<file path="src/rtl/jpc_pkg.sv">
// Shared constants for the program-counter block.
//   XLEN_DEFAULT         : default PC/address width
//   RESET_VECTOR_DEFAULT : default PC value held during reset
//   PC_STEP              : sequential instruction stride in bytes
//   ALIGN_MASK           : low PC bits that must be zero for a legal target
package jpc_pkg;

    localparam int unsigned XLEN_DEFAULT         = 32;
    localparam logic [31:0] RESET_VECTOR_DEFAULT = 32'h0000_0000;
    localparam int unsigned PC_STEP              = 4;
    localparam int unsigned ALIGN_MASK           = 3;

endpackage : jpc_pkg

</file>
<file path="src/rtl/jpc_pc_align_chk.sv">
// Combinational alignment check on a candidate PC target.
// Compiled only when JPC_PC_MISALIGN_CHECK_EN is defined.
//   addr    : candidate target address
//   fault_c : 1 when any bit selected by ALIGN_MASK is set
`ifdef JPC_PC_MISALIGN_CHECK_EN
module jpc_pc_align_chk
    import jpc_pkg::*;
#(
    parameter int unsigned XLEN = XLEN_DEFAULT
) (
    input  logic [XLEN-1:0] addr,
    output logic            fault_c
);

    assign fault_c = |(addr & XLEN'(ALIGN_MASK));

endmodule : jpc_pc_align_chk
`endif

</file>
<file path="src/rtl/jpc_pc.sv">
// Program counter register with stall control.
// Optional feature macro: JPC_PC_MISALIGN_CHECK_EN (rejects unaligned targets).
//   clk          : clock, rising edge
//   rst          : asynchronous active-low reset
//   next_pc_I    : candidate next PC (sequential or branch target)
//   pc_enable_I  : 1 = load next_pc_I, 0 = hold
//   pc_O         : current PC (registered)
//   pc_plus4_O   : pc_O + 4, wraps modulo 2^XLEN (combinational)
//   pc_valid_O   : 1 from the first edge after reset release (registered)
//   misalign_O   : one-cycle fault pulse on an unaligned load (macro only)
//   fault_pc_O   : last rejected unaligned target (macro only)
module jpc_pc
    import jpc_pkg::*;
#(
    parameter int unsigned     XLEN         = XLEN_DEFAULT,
    parameter logic [XLEN-1:0] RESET_VECTOR = XLEN'(RESET_VECTOR_DEFAULT)
) (
    input  logic            clk,
    input  logic            rst,
    input  logic [XLEN-1:0] next_pc_I,
    input  logic            pc_enable_I,
    output logic [XLEN-1:0] pc_O,
    output logic [XLEN-1:0] pc_plus4_O,
    output logic            pc_valid_O
`ifdef JPC_PC_MISALIGN_CHECK_EN
    ,
    output logic            misalign_O,
    output logic [XLEN-1:0] fault_pc_O
`endif
);

    logic load_c;

`ifdef JPC_PC_MISALIGN_CHECK_EN
    logic unaligned_c;

    jpc_pc_align_chk #(
        .XLEN    (XLEN)
    ) u_align_chk (
        .addr    (next_pc_I),
        .fault_c (unaligned_c)
    );

    // An unaligned target is rejected: the PC holds and the fault is reported.
    assign load_c = pc_enable_I & ~unaligned_c;

    // Fault pulse lasts one cycle; the captured target persists until the next fault.
    always_ff @(posedge clk or negedge rst) begin
        if (!rst) begin
            misalign_O <= 1'b0;
            fault_pc_O <= '0;
        end else if (pc_enable_I && unaligned_c) begin
            misalign_O <= 1'b1;
            fault_pc_O <= next_pc_I;
        end else begin
            misalign_O <= 1'b0;
        end
    end
`else
    assign load_c = pc_enable_I;
`endif

    // PC register and valid flag.
    always_ff @(posedge clk or negedge rst) begin
        if (!rst) begin
            pc_O       <= RESET_VECTOR;
            pc_valid_O <= 1'b0;
        end else begin
            pc_valid_O <= 1'b1;
            if (load_c) begin
                pc_O <= next_pc_I;
            end
        end
    end

    assign pc_plus4_O = pc_O + XLEN'(PC_STEP);

endmodule : jpc_pc

</file>
<file path="config.mk">
export PLATFORM = ihp-sg13g2
export DESIGN_NAME = jpc_pc
export DESIGN_NICKNAME = d
export VERILOG_FILES = /design/src/rtl/jpc_pkg.sv /design/src/rtl/jpc_pc_align_chk.sv /design/src/rtl/jpc_pc.sv
export SDC_FILE = /design/constraint.sdc
export NUM_CORES = 1
export LEC_CHECK = 0
export ABC_AREA = 1
export BUFFER_PORTS_ARGS = -buffer_cell sg13g2_buf_1
export CAP_MARGIN = 20
export CORE_MARGIN = 25
export CORE_UTILIZATION = 42
export DETAILED_ROUTE_END_ITERATION = 8
export HOLD_SLACK_MARGIN = 0.12
export MAX_ROUTING_LAYER = Metal4
export PLACE_DENSITY = 0.78
export SLEW_MARGIN = 15
export SYNTH_ARGS = -nofsm -noshare
export SYNTH_HDL_FRONTEND = slang
export SYNTH_SLANG_ARGS = --single-unit
</file>
<file path="constraint.sdc">
create_clock -name clk -period 2.14 [get_ports clk]
set_input_delay 0.107 -clock clk [delete_from_list [all_inputs] [get_ports clk]]
set_output_delay 0.107 -clock clk [all_outputs]
set_load 0.05 [all_outputs]
</file>
# After elaboration in Yosys (flattened, before gate mapping)
# Cells that the tools add are included.
dict set report totals {
  ff_bits 33
  latchBits 0
  ramBits 0
  romBits 0
  in_bits 35
  elab_cells 3
  n_memories 0
}
dict set report op_classes {
  add_sub_neg 1
  mul 0
  div 0
  magnitude_cmp 0
  eq_ne 0
  n_shift 0
  n_mux 0
  n_bitwise 0
  reduce_logical 0
}
# op n
set op_table {}
lappend op_table {{32-bit by 3-bit adder with 32-bit output, second input constant} 1}

# Longest topological paths before layout
# Gate-level depths: netlist of run 1.
dict set report depth {
  depth_word 1
  depth_mapped 13
  mapped_depth_nobuf 13
}

# Least setup slack after synthesis of run 1
# Ideal clock, no wire load.
dict set report synth_path {
  kind {register to output}
  start {register pc_O[4]}
  end {output pc_plus4_O[29]}
  t_arrival_ns 2.611
  required_ns 2.033
  setup_slack_ns -0.578
  path_stages_with_launch 13
  path_cell_list {dfrbpq_1 > inv_1 > nor3_2 > nand4_1 > nor3_2 > nand4_1 > nor3_2 > nand4_1 > nor3_2 > nand4_1 > nor3_2 > a21oi_1 > nor2b_1}
}
dict set report synth_between {
  elab_chain_cells 1
}
# item line
set synth_lines {}
lappend synth_lines {{start: declaration} jpc_pc.sv:22} ;# output logic [XLEN-1:0] pc_O,
lappend synth_lines {{start signal: assignment} jpc_pc.sv:71} ;# pc_O <= next_pc_I;
lappend synth_lines {{32-bit by 3-bit adder with 32-bit output} jpc_pc.sv:76} ;# assign pc_plus4_O = pc_O + XLEN'(PC_STEP);
lappend synth_lines {{end: declaration} jpc_pc.sv:23} ;# output logic [XLEN-1:0] pc_plus4_O,
# No other way between the ends.

# Worst setup path after layout of run 1
dict set report layout_path {
  start {register pc_O[3]}
  end {output pc_plus4_O[28]}
}
# Same word-level chain as after synthesis.

==> run summary, run 1 <==
#FFs+latches synth: 33
clock sinks: 33
Critical Path End Type: primary output
Die H: 135.5 um
max-fanout violation count: 0
Worst VDD drop: 0.005213 V
initial drt markers: 93
failing checks: negative setup slack
initial antenna violation count: 0
Final Util: 0.7119
FMAX: 444.7 MHz
vias in the first global route: 1974
routability congestion estimate: 0.6942
status: finished with violations
number of CTS-inserted buffers: 9
Final nets: 406
initial core utilization: 0.4345
Tot Pwr: 1.692 mW
Worst-Skew Late Latency: 0.22 ns
CTS root buf: buf_4
actual slew at the worst max-slew pin: 0.2541 ns
largest net degree at the start of global routing: 9
DIE AREA: 18360 um^2
ant diodes: 0
proportion of layout cells with a drive suffix above 1: 0.1277
Worst Setup Slack, final: -0.1089 ns
unrepaired setup endpoints after global routing: yes
syn nets: 229
Max Cap Viol: 0
IO Count: 100
first-pass GRT wire length: 14220 um
1st-pass router iterations: 4
clk_skew: 0 ns
Residual DRC: 0
Rows: 22
Synth Area per Inst: 15.82 um^2
Critical Path RT: 2.03 ns
setup TNS: -0.5290 ns
Synthesis Warnings: 1
Die Wd: 135.5 um
Pleak: 169.1 nW
total global routing overflow: 0
total number of vias: 1834
Yosys cell types: 20
I/O Buffers: 99
crit share post-route: 1.051
detail-routed net length per standard cell: 24.53 um
worst hold path type: input port to flop
final setup fails: 6
All-Layer GR Usage: 0.1007
Cell Pwr Density: 336.4 nW/um^2
Fin. Hold Viols: 0
Setup crit start kind: flop
H-Tree Depth: 3
Tap Cells: 0
Worst Path Class, Setup: flop to primary output
WP data arrival: 2.14 ns
min cycle time layout: 2.249 ns
CTS tree: built
netlist area before placement: 3070 um^2
Cells after Synth: 194
Via-to-Cell Ratio: 4.878
DP Wirelength: 6770 um
critical path fanouts, max: 7
clk slew on worst S/H paths: 0.04 ns
Max Slew Vio Count: 0
post-route ant nets: 0
clock buffer depth: 2
Layout area overhead: 63.83%
CORE AREA: 7065 um^2
Slew headroom: 0.8986
WL final: 9223 um
post-synthesis sequential area ratio: 0.5266
==> worst paths after layout <==
path | start | to | slack, ns | cells past startpoint
max | pc_O[3]$_DFFE_PN0P_ | pc_plus4_O[28] | -0.11 | 14
min | pc_enable_I | pc_O[20]$_DFFE_PN0P_ | 0.16 | 3
max reg2reg | pc_O[2]$_DFFE_PN0P_ | pc_O[2]$_DFFE_PN0P_ | 1.58 | 3
min reg2reg | pc_O[0]$_DFFE_PN0P_ | pc_O[0]$_DFFE_PN0P_ | 0.33 | 1
max in group asynchronous | rst | pc_O[25]$_DFFE_PN0P_ | 1.48 | 3
min in group asynchronous | rst | pc_O[15]$_DFFE_PN0P_ | 0.17 | 1
==> worst max-delay path: stages (launching register included) <==
cell      delay (ns)
dfrbpq_2        0.19
nand2_2         0.07
nor3_2          0.12
nand4_1         0.17
nor3_2          0.12
nand4_1         0.17
nor3_2          0.11
nand4_1         0.15
nor3_2          0.12
nand4_1         0.16
nor3_2          0.12
buf_8           0.11
buf_1           0.08
xnor2_1         0.11
buf_8           0.12
==> state kept, by name (all words and copies together) (netlist names) <==
register and cells:
pc_O 32, pc_valid_O 1
==> cells by family (layout without fill, tap and decap cells) <==
group | Yosys count | count (layout) | synth area share
multiplexers | 5 | 5 | 0.03014
AO/OA/AOI/OAI | 38 | 38 | 0.1129
other | 1 | 1 | 0.002364
XOR/XNOR | 16 | 16 | 0.07565
flip-flops | 33 | 33 | 0.5266
AND/OR/NAND/NOR | 63 | 63 | 0.1797
buffers and inverters | 38 | 220 | 0.07270
==> synthesized netlist by cell type, drive strengths merged <==
library cell,instances,area (um^2)
a22oi,1,10.85
nor3,6,90.72
nand4,6,65.32
dfrbpq,33,1617
nor2b,7,63.50
o21ai,35,317.5
buf,9,65.32
nor2,1,7.258
a21oi,2,18.14
tiehi,1,7.258
inv,29,157.9
mux2,5,92.53
xnor2,15,217.7
nand2,38,279.4
nand3,2,18.14
and2,3,27.22
xor2,1,14.52
==> final cells by class <==
type	instances	area, um^2
Timing Repair Buffer	175	1816
Clock inverter	7	38.10
Fill cell	328	2036
Tie cell	1	7.258
Sequential cell	33	1624
Inverter	29	161.5
Clock buffer	9	130.6
Multi-Input combinational cell	122	1252
==> repair_timing <==
action,4_1_cts,5_1_grt
setup endpoints to repair,10,20
setup buffers,30,7
pin swaps,5,4
endpoints found under the hold margin,32,0
resized for setup,4,9
hold buffers,32,0
==> where the power goes <==
group	internal (mW)	total (mW)	switching (mW)
clock	0.164	0.314	0.150
sequential	0.886	0.915	0.0292
combinational	0.158	0.463	0.305
total	1.21	1.69	0.484
==> per-layer routing <==
| metal | track usage | vias up | routed length, um |
|---|---|---|---|
| Metal5 | - | - | 0 |
| Metal1 | - | 1007 | - |
| Metal4 | 0 | 0 | 192 |
| Metal3 | 0.1011 | 36 | 3675 |
| Metal2 | 0.2007 | 791 | 5355 |
==> through the flow <==
| stage | worst slack [ns] | std cells | instance area, um^2 | hold WS, ns |
|---|---|---|---|---|
| 6_report | -0.1089 | 376 | 5030 | 0.1607 |
| 2_1_floorplan | -0.4581 | 194 | 3090 | 0.2026 |
| 5_1_grt | -0.3441 | 376 | 5030 | 0.1554 |
| 3_3_place_gp | 0.04911 | 304 | 4101 | 0.2663 |
| 3_5_place_dp | -0.01635 | 304 | 4101 | 0.2679 |
| 4_1_cts | -0.1051 | 382 | 5039 | 0.1501 |
==> cell usage in the layout, fill, tap and decap left out, drive strengths merged <==
cell         instances
a21oi                2
a22oi                1
and2                 3
buf                152
dfrbpq              33
dlygate4sd3         32
inv                 36
mux2                 5
nand2               38
nand3                2
nand4                6
nor2                 1
nor2b                7
nor3                 6
o21ai               35
tiehi                1
xnor2               15
xor2                 1
(Power assumes the default switching activity.)
==> run 2, diff against run 1 <==
Settings changed: MAX_ROUTING_LAYER Metal4 to not set.
==> run 2 against run 1 <==
The flow still finishes with violations (negative setup slack). Register-to-register slack about the same. Clock power about the same. Critical path type unchanged. Count of clock-buffer cells in the layout is the same. Cell area is the same. Highest routed layer unchanged. Via count rose by 0.60%. Largest power group unchanged. Cell count stayed put. Critical path depth unchanged. Worst hold slack worse by 0.0098 ns. Power about the same. Non-clock buffer count unchanged.
==> run summary, run 2 (synthesized netlist as in run 1, its figures left out) <==
1st-pass router iterations: 4
Critical Path RT: 2.03 ns
Die H: 135.5 um
Worst-Skew Late Latency: 0.22 ns
CTS tree: built
Layout Cells excl Fill: 376
Min Hold Slack: 0.1509 ns
actual slew at the worst max-slew pin: 0.2572 ns
Final nets: 406
combinational share of power: 0.273
Worst Setup Slack, final: -0.1108 ns
Layout area overhead: 63.83%
status: finished with violations
worst hold stages: 3
Worst Path Class, Setup: flop to primary output
clock power share: 0.186
Residual DRC: 0
Post-DP Area: 4101 um^2
Largest regs: pc_O x32, pc_valid_O x1
Sw Ratio: 0.2864
most frequent cells in the layout: buf_1, o21ai_1, inv_1
unrepaired setup endpoints after global routing: yes
max-fanout violation count: 0
initial core utilization: 0.4345
crit share post-route: 1.052
detail-routed net length per standard cell: 24.41 um
vias in the first global route: 1968
Tot Pwr: 1.693 mW
first-pass GRT wire length: 14120 um
Critical Path End Type: primary output
CTS root buf: buf_4
clock buffer depth: 2
worst r2r path cells: 3
Via-to-Cell Ratio: 4.907
Fin. Hold Viols: 0
Rows: 22
WP data arrival: 2.14 ns
IO Count: 100
Design Area, Final: 5030 um^2
number of CTS-inserted buffers: 9
failing checks: negative setup slack
clock sinks: 33
most common cell after layout, fill and taps aside: buf_1
All-Layer GR Usage: 0.07244
worst hold path type: input port to flop
Largest register FFs: 32
initial antenna violation count: 0
final setup fails: 6
net switching power: 484.8 uW
H-Tree Depth: 3
register share of total power: 0.540
clk_skew: 0 ns
post-route ant nets: 0
DIE AREA: 18360 um^2
initial drt markers: 126
min cycle time layout: 2.251 ns
Int Power: 1.208 mW
proportion of layout cells with a drive suffix above 1: 0.1277
Die Wd: 135.5 um
Max Cap Viol: 0
Inst Count DP: 304
Max Slew Vio Count: 0
Cell Pwr Density: 336.5 nW/um^2
Pleak: 169.1 nW
critical path fanouts, max: 7
FMAX: 444.3 MHz
pre-CTS WS: -0.01635 ns
CORE AREA: 7065 um^2
DP Wirelength: 6770 um
I/O Buffers: 99
clk slew on worst S/H paths: 0.04 ns
WL final: 9180 um
Worst VDD drop: 0.005235 V
Slew headroom: 0.8974
routability congestion estimate: 0.5682
Setup crit start kind: flop
Top reg by flops: pc_O
Tap Cells: 0
total global routing overflow: 0
largest net degree at the start of global routing: 9
total number of vias: 1845
ant diodes: 0
run 2: power by group through the flow:
stage	Sequential [mW]	Clock, mW	Combinational (mW)
after floorplan	1.01	0	0.180
after global placement	0.920	0	0.412
after CTS	0.913	0.325	0.460
after global routing	0.919	0.356	0.495
final	0.915	0.315	0.463
after detailed placement	0.923	0	0.415
run 2: metrics by stage:
step,utilization,TNS [ns]
finish,0.7119,-0.5418
global route,0.7119,-2.516
CTS,0.7131,-0.4105
detailed placement,0.5804,-0.03083
global placement,0.5804,0
floorplan,-,-2.879
run 2: repair_timing:
| item | 4_1_cts | 5_1_grt |
|---|---|---|
| gates resized for setup | 4 | 9 |
| hold buffers | 32 | 0 |
| pin swaps | 5 | 4 |
| endpoints found under the hold margin | 32 | 0 |
| setup endpoints to repair | 10 | 20 |
| setup buffers | 30 | 7 |
run 2: layout make-up:
| type | instances | area [um^2] |
|---|---|---|
| tie | 1 | 7.258 |
| sequential | 33 | 1624 |
| clock inverter | 7 | 38.10 |
| clock buffer | 9 | 130.6 |
| timing repair buffer | 175 | 1816 |
| multi-input combinational | 122 | 1252 |
| fill | 328 | 2036 |
| inverter | 29 | 161.5 |
run 2: final timing paths:
path,to,start,slack (ns)
setup / recovery,pc_plus4_O[28],pc_O[3]$_DFFE_PN0P_,-0.11
hold / removal,pc_O[20]$_DFFE_PN0P_,pc_enable_I,0.15
hold reg to reg,pc_O[8]$_DFFE_PN0P_,pc_O[8]$_DFFE_PN0P_,0.33
max in group asynchronous,pc_O[25]$_DFFE_PN0P_,rst,1.47
setup reg to reg,pc_O[2]$_DFFE_PN0P_,pc_O[2]$_DFFE_PN0P_,1.58
min in group asynchronous,pc_O[15]$_DFFE_PN0P_,rst,0.17
run 2: critical path, cell delays in order (launching register included):
cell and delay [ns]:
dfrbpq_2 0.19, nand2_2 0.07, nor3_2 0.12, nand4_1 0.17, nor3_2 0.12, nand4_1 0.17, nor3_2 0.11, nand4_1 0.15
nor3_2 0.12, nand4_1 0.16, nor3_2 0.12, buf_8 0.11, buf_1 0.08, xnor2_1 0.11, buf_8 0.12
run 2: layer usage:
layer | wire (um) | vias to the layer above | global-route usage
Metal1 | - | 1007 | -
Metal4 | 261 | 0 | 0
Metal5 | 0 | - | 0
Metal2 | 5261 | 786 | 0.2002
Metal3 | 3657 | 52 | 0.1011
==> run 3, diff against run 2 <==
Settings changed: ABC_AREA 1 to 0, PLACE_DENSITY 0.78 to 0.77.
==> run 3 against run 2 <==
Register-to-register slack worse by 0.03 ns. The run now ends clean. Worst setup slack improved by 0.44 ns. Clock skew unchanged. Non-clock buffer count fell by 31.
==> run summary, run 3 <==
Int Power: 1.184 mW
capturing point of the worst reg2reg path: pc_O[12]$_DFFE_PN0P_
multiplexer area fraction after synthesis: 0.1553
Fin. Hold Viols: 0
crit share post-route: 0.8479
All-Layer GR Usage: 0.06516
H-Tree Depth: 3
routability congestion estimate: 0.5604
netlist area before placement: 3155 um^2
Setup crit start kind: flop
WP data arrival: 1.71 ns
Yosys top cell by area: dfrbpq_1
largest net degree at the start of global routing: 9
I/O Buffers: 99
total number of vias: 1607
Critical Path RT: 2.03 ns
most frequent CP cell: buf_1
combinational share of power: 0.258
Worst-Skew Late Latency: 0.22 ns
post-synth top area share: 0.5124
Worst Path Class, Setup: flop to primary output
total global routing overflow: 0
Slowest-stage cell, CP: or4_1
Final Util: 0.6422
syn nets: 192
Rows: 22
hold buffer count at cts: 32
Via-to-Cell Ratio: 5.201
ant diodes: 0
Max Slew Vio Count: 0
status: complete, no violations
post-route ant nets: 0
IO Count: 100
storage element area: 1617 um^2
WL final: 8748 um
xor/xnor share of the synthesized area: 0.1334
#FFs+latches synth: 33
Slew headroom: 0.8849
clock power share: 0.187
CP bufs+invs: 2
CP cell instances: nand4_1 -> or4_1 -> buf_1 -> nor4_1 -> xor2_1 -> buf_1
simple-gate area share of the yosys netlist: 0.1489
initial drt markers: 82
pre-CTS WS: 0.5797 ns
largest family of logic cells by synthesized area: multiplexers
clock buffer depth: 2
Synth Area per Inst: 20.10 um^2
most common cell after layout, fill and taps aside: buf_1
Residual DRC: 0
final setup fails: 0
DIE AREA: 18680 um^2
post-route Metal2 wirelength: 4593 um
DP Wirelength: 6630 um
Pleak: 194.1 nW
Critical Path End Type: primary output
DR WL Metal3: 3908 um
CTS tree: built
net switching power: 493.8 uW
worst r2r path cells: 2
most frequent cells in the layout: buf_1, dfrbpq_1, dlygate4sd3_1
predominant post-synthesis flop cell: dfrbpq_1
# resized after CTS: 0
Cells after Synth: 157
setup TNS: 0 ns
Cell Pwr Density: 365.6 nW/um^2
CTS root buf: buf_4
Yosys cell types: 19
initial antenna violation count: 0
area of the multi-input gates: 1426 um^2
reg2reg start: pc_O[12]$_DFFE_PN0P_
max-fanout violation count: 0
Worst path top cell family by delay: simple AND/OR/NAND/NOR gates
proportion of layout cells with a drive suffix above 1: 0.04207
Design Area, Final: 4589 um^2
initial core utilization: 0.4416
Post-synth top cells: dfrbpq_1, mux2_1, xnor2_1
clock sinks: 33
Worst VDD drop: 0.005499 V
critical path fanouts, max: 8
1st-pass router iterations: 4
Metal4 WL: 246 um
Tap Cells: 0
Sw Ratio: 0.2943
post-synthesis sequential area ratio: 0.5124
first-pass GRT wire length: 12790 um
Top reg by flops: pc_O
Final nets: 339
detail-routed net length per standard cell: 28.31 um
Worst path depth: 6
Die Wd: 136.7 um
unrepaired setup endpoints after global routing: no
CORE AREA: 7145 um^2
actual slew at the worst max-slew pin: 0.2886 ns
Inst Count DP: 261
min cycle time layout: 1.815 ns
FMAX: 551.1 MHz
Max stage delay on crit path: 0.29 ns
Die H: 136.7 um
Worst Setup EP: pc_plus4_O[29]
clk_skew: 0 ns
most common cell in the netlist: dfrbpq_1
Max Cap Viol: 0
number of CTS-inserted buffers: 9
Synthesis Warnings: 1
r2r setup slk: 1.55 ns
setup bufs post-CTS: 0
Largest register FFs: 32
leading post-synthesis cells by cell area: dfrbpq_1, mux2_1, xnor2_1, xor2_1, nand2_1
Layout Cells excl Fill: 309
CP startpoint: pc_O[15]$_DFFE_PN0P_
worst hold path type: input port to flop
Layout area overhead: 45.43%
Worst Setup Slack, final: 0.3254 ns
vias in the first global route: 1729
register share of total power: 0.555
clk slew on worst S/H paths: 0.04 ns
Post-DP Area: 3897 um^2
Largest regs: pc_O x32, pc_valid_O x1
Fillers: 345
Compound-Gate Fraction of Synth Area: 0.01438
[run 3: changes by cell type after synthesis, sizes merged, moves of 3 or more]
cell   previous run  this run
o21ai            35         5
inv              29         6
mux2              5        27
nand2            38        17
xor2              1        11
nor2b             7         0
nor4              0         7
nand3             2         6
xnor2            15        18
[run 3: cells by family (layout without fill, tap and decap cells)]
kind of cell,Yosys count,count (layout)
AO/OA/AOI/OAI,5,5
XOR/XNOR,29,29
buffers and inverters,14,166
flip-flops,33,33
multiplexers,27,27
other,1,1
AND/OR/NAND/NOR,48,48
[run 3: worst min path at each step]
stage,from,endpoint,depth (start not counted)
after floorplan,rst,pc_O[0]$_DFFE_PN0P_,0
after global placement,next_pc_I[23],pc_O[23]$_DFFE_PN0P_,3
after detailed placement,next_pc_I[25],pc_O[25]$_DFFE_PN0P_,3
after CTS,pc_enable_I,pc_O[25]$_DFFE_PN0P_,3
after global routing,pc_enable_I,pc_O[25]$_DFFE_PN0P_,3
final,pc_enable_I,pc_O[25]$_DFFE_PN0P_,3
[run 3: tightest hold or removal path: stages]
cell     delay [ns]
buf_1          0.13
nand2_1        0.06
o21ai_1        0.04
[run 3: routing by layer]
layer | track usage | part of all wire
Metal4 | 0 | 0.028
Metal2 | 0.1630 | 0.53
Metal5 | 0 | 0
Metal3 | 0.1044 | 0.45
[run 3: area by class of cell]
cell class | instances | area share
sequential | 33 | 0.3523
multi-input combinational | 109 | 0.3108
timing repair buffer | 144 | 0.2914
clock buffer | 9 | 0.02847
clock inverter | 7 | 0.008304
inverter | 6 | 0.007117
tie | 1 | 0.001582
[run 3: power by group through the flow]
stage                     clock (mW)  combinational [mW]  sequential [mW]
after floorplan                    0               0.192             1.03
after global placement             0               0.398            0.936
after detailed placement           0               0.400            0.940
after CTS                      0.323               0.437            0.932
after global routing           0.355               0.459            0.938
final                          0.313               0.433            0.932
[run 3: stage by stage]
step                      total power [mW]  hold slack (ns)
final                                1.678           0.1521
after global routing                 1.752           0.1557
after CTS                            1.692           0.1579
after detailed placement             1.339           0.2739
after global placement               1.334           0.2643
after floorplan                      1.221           0.2026
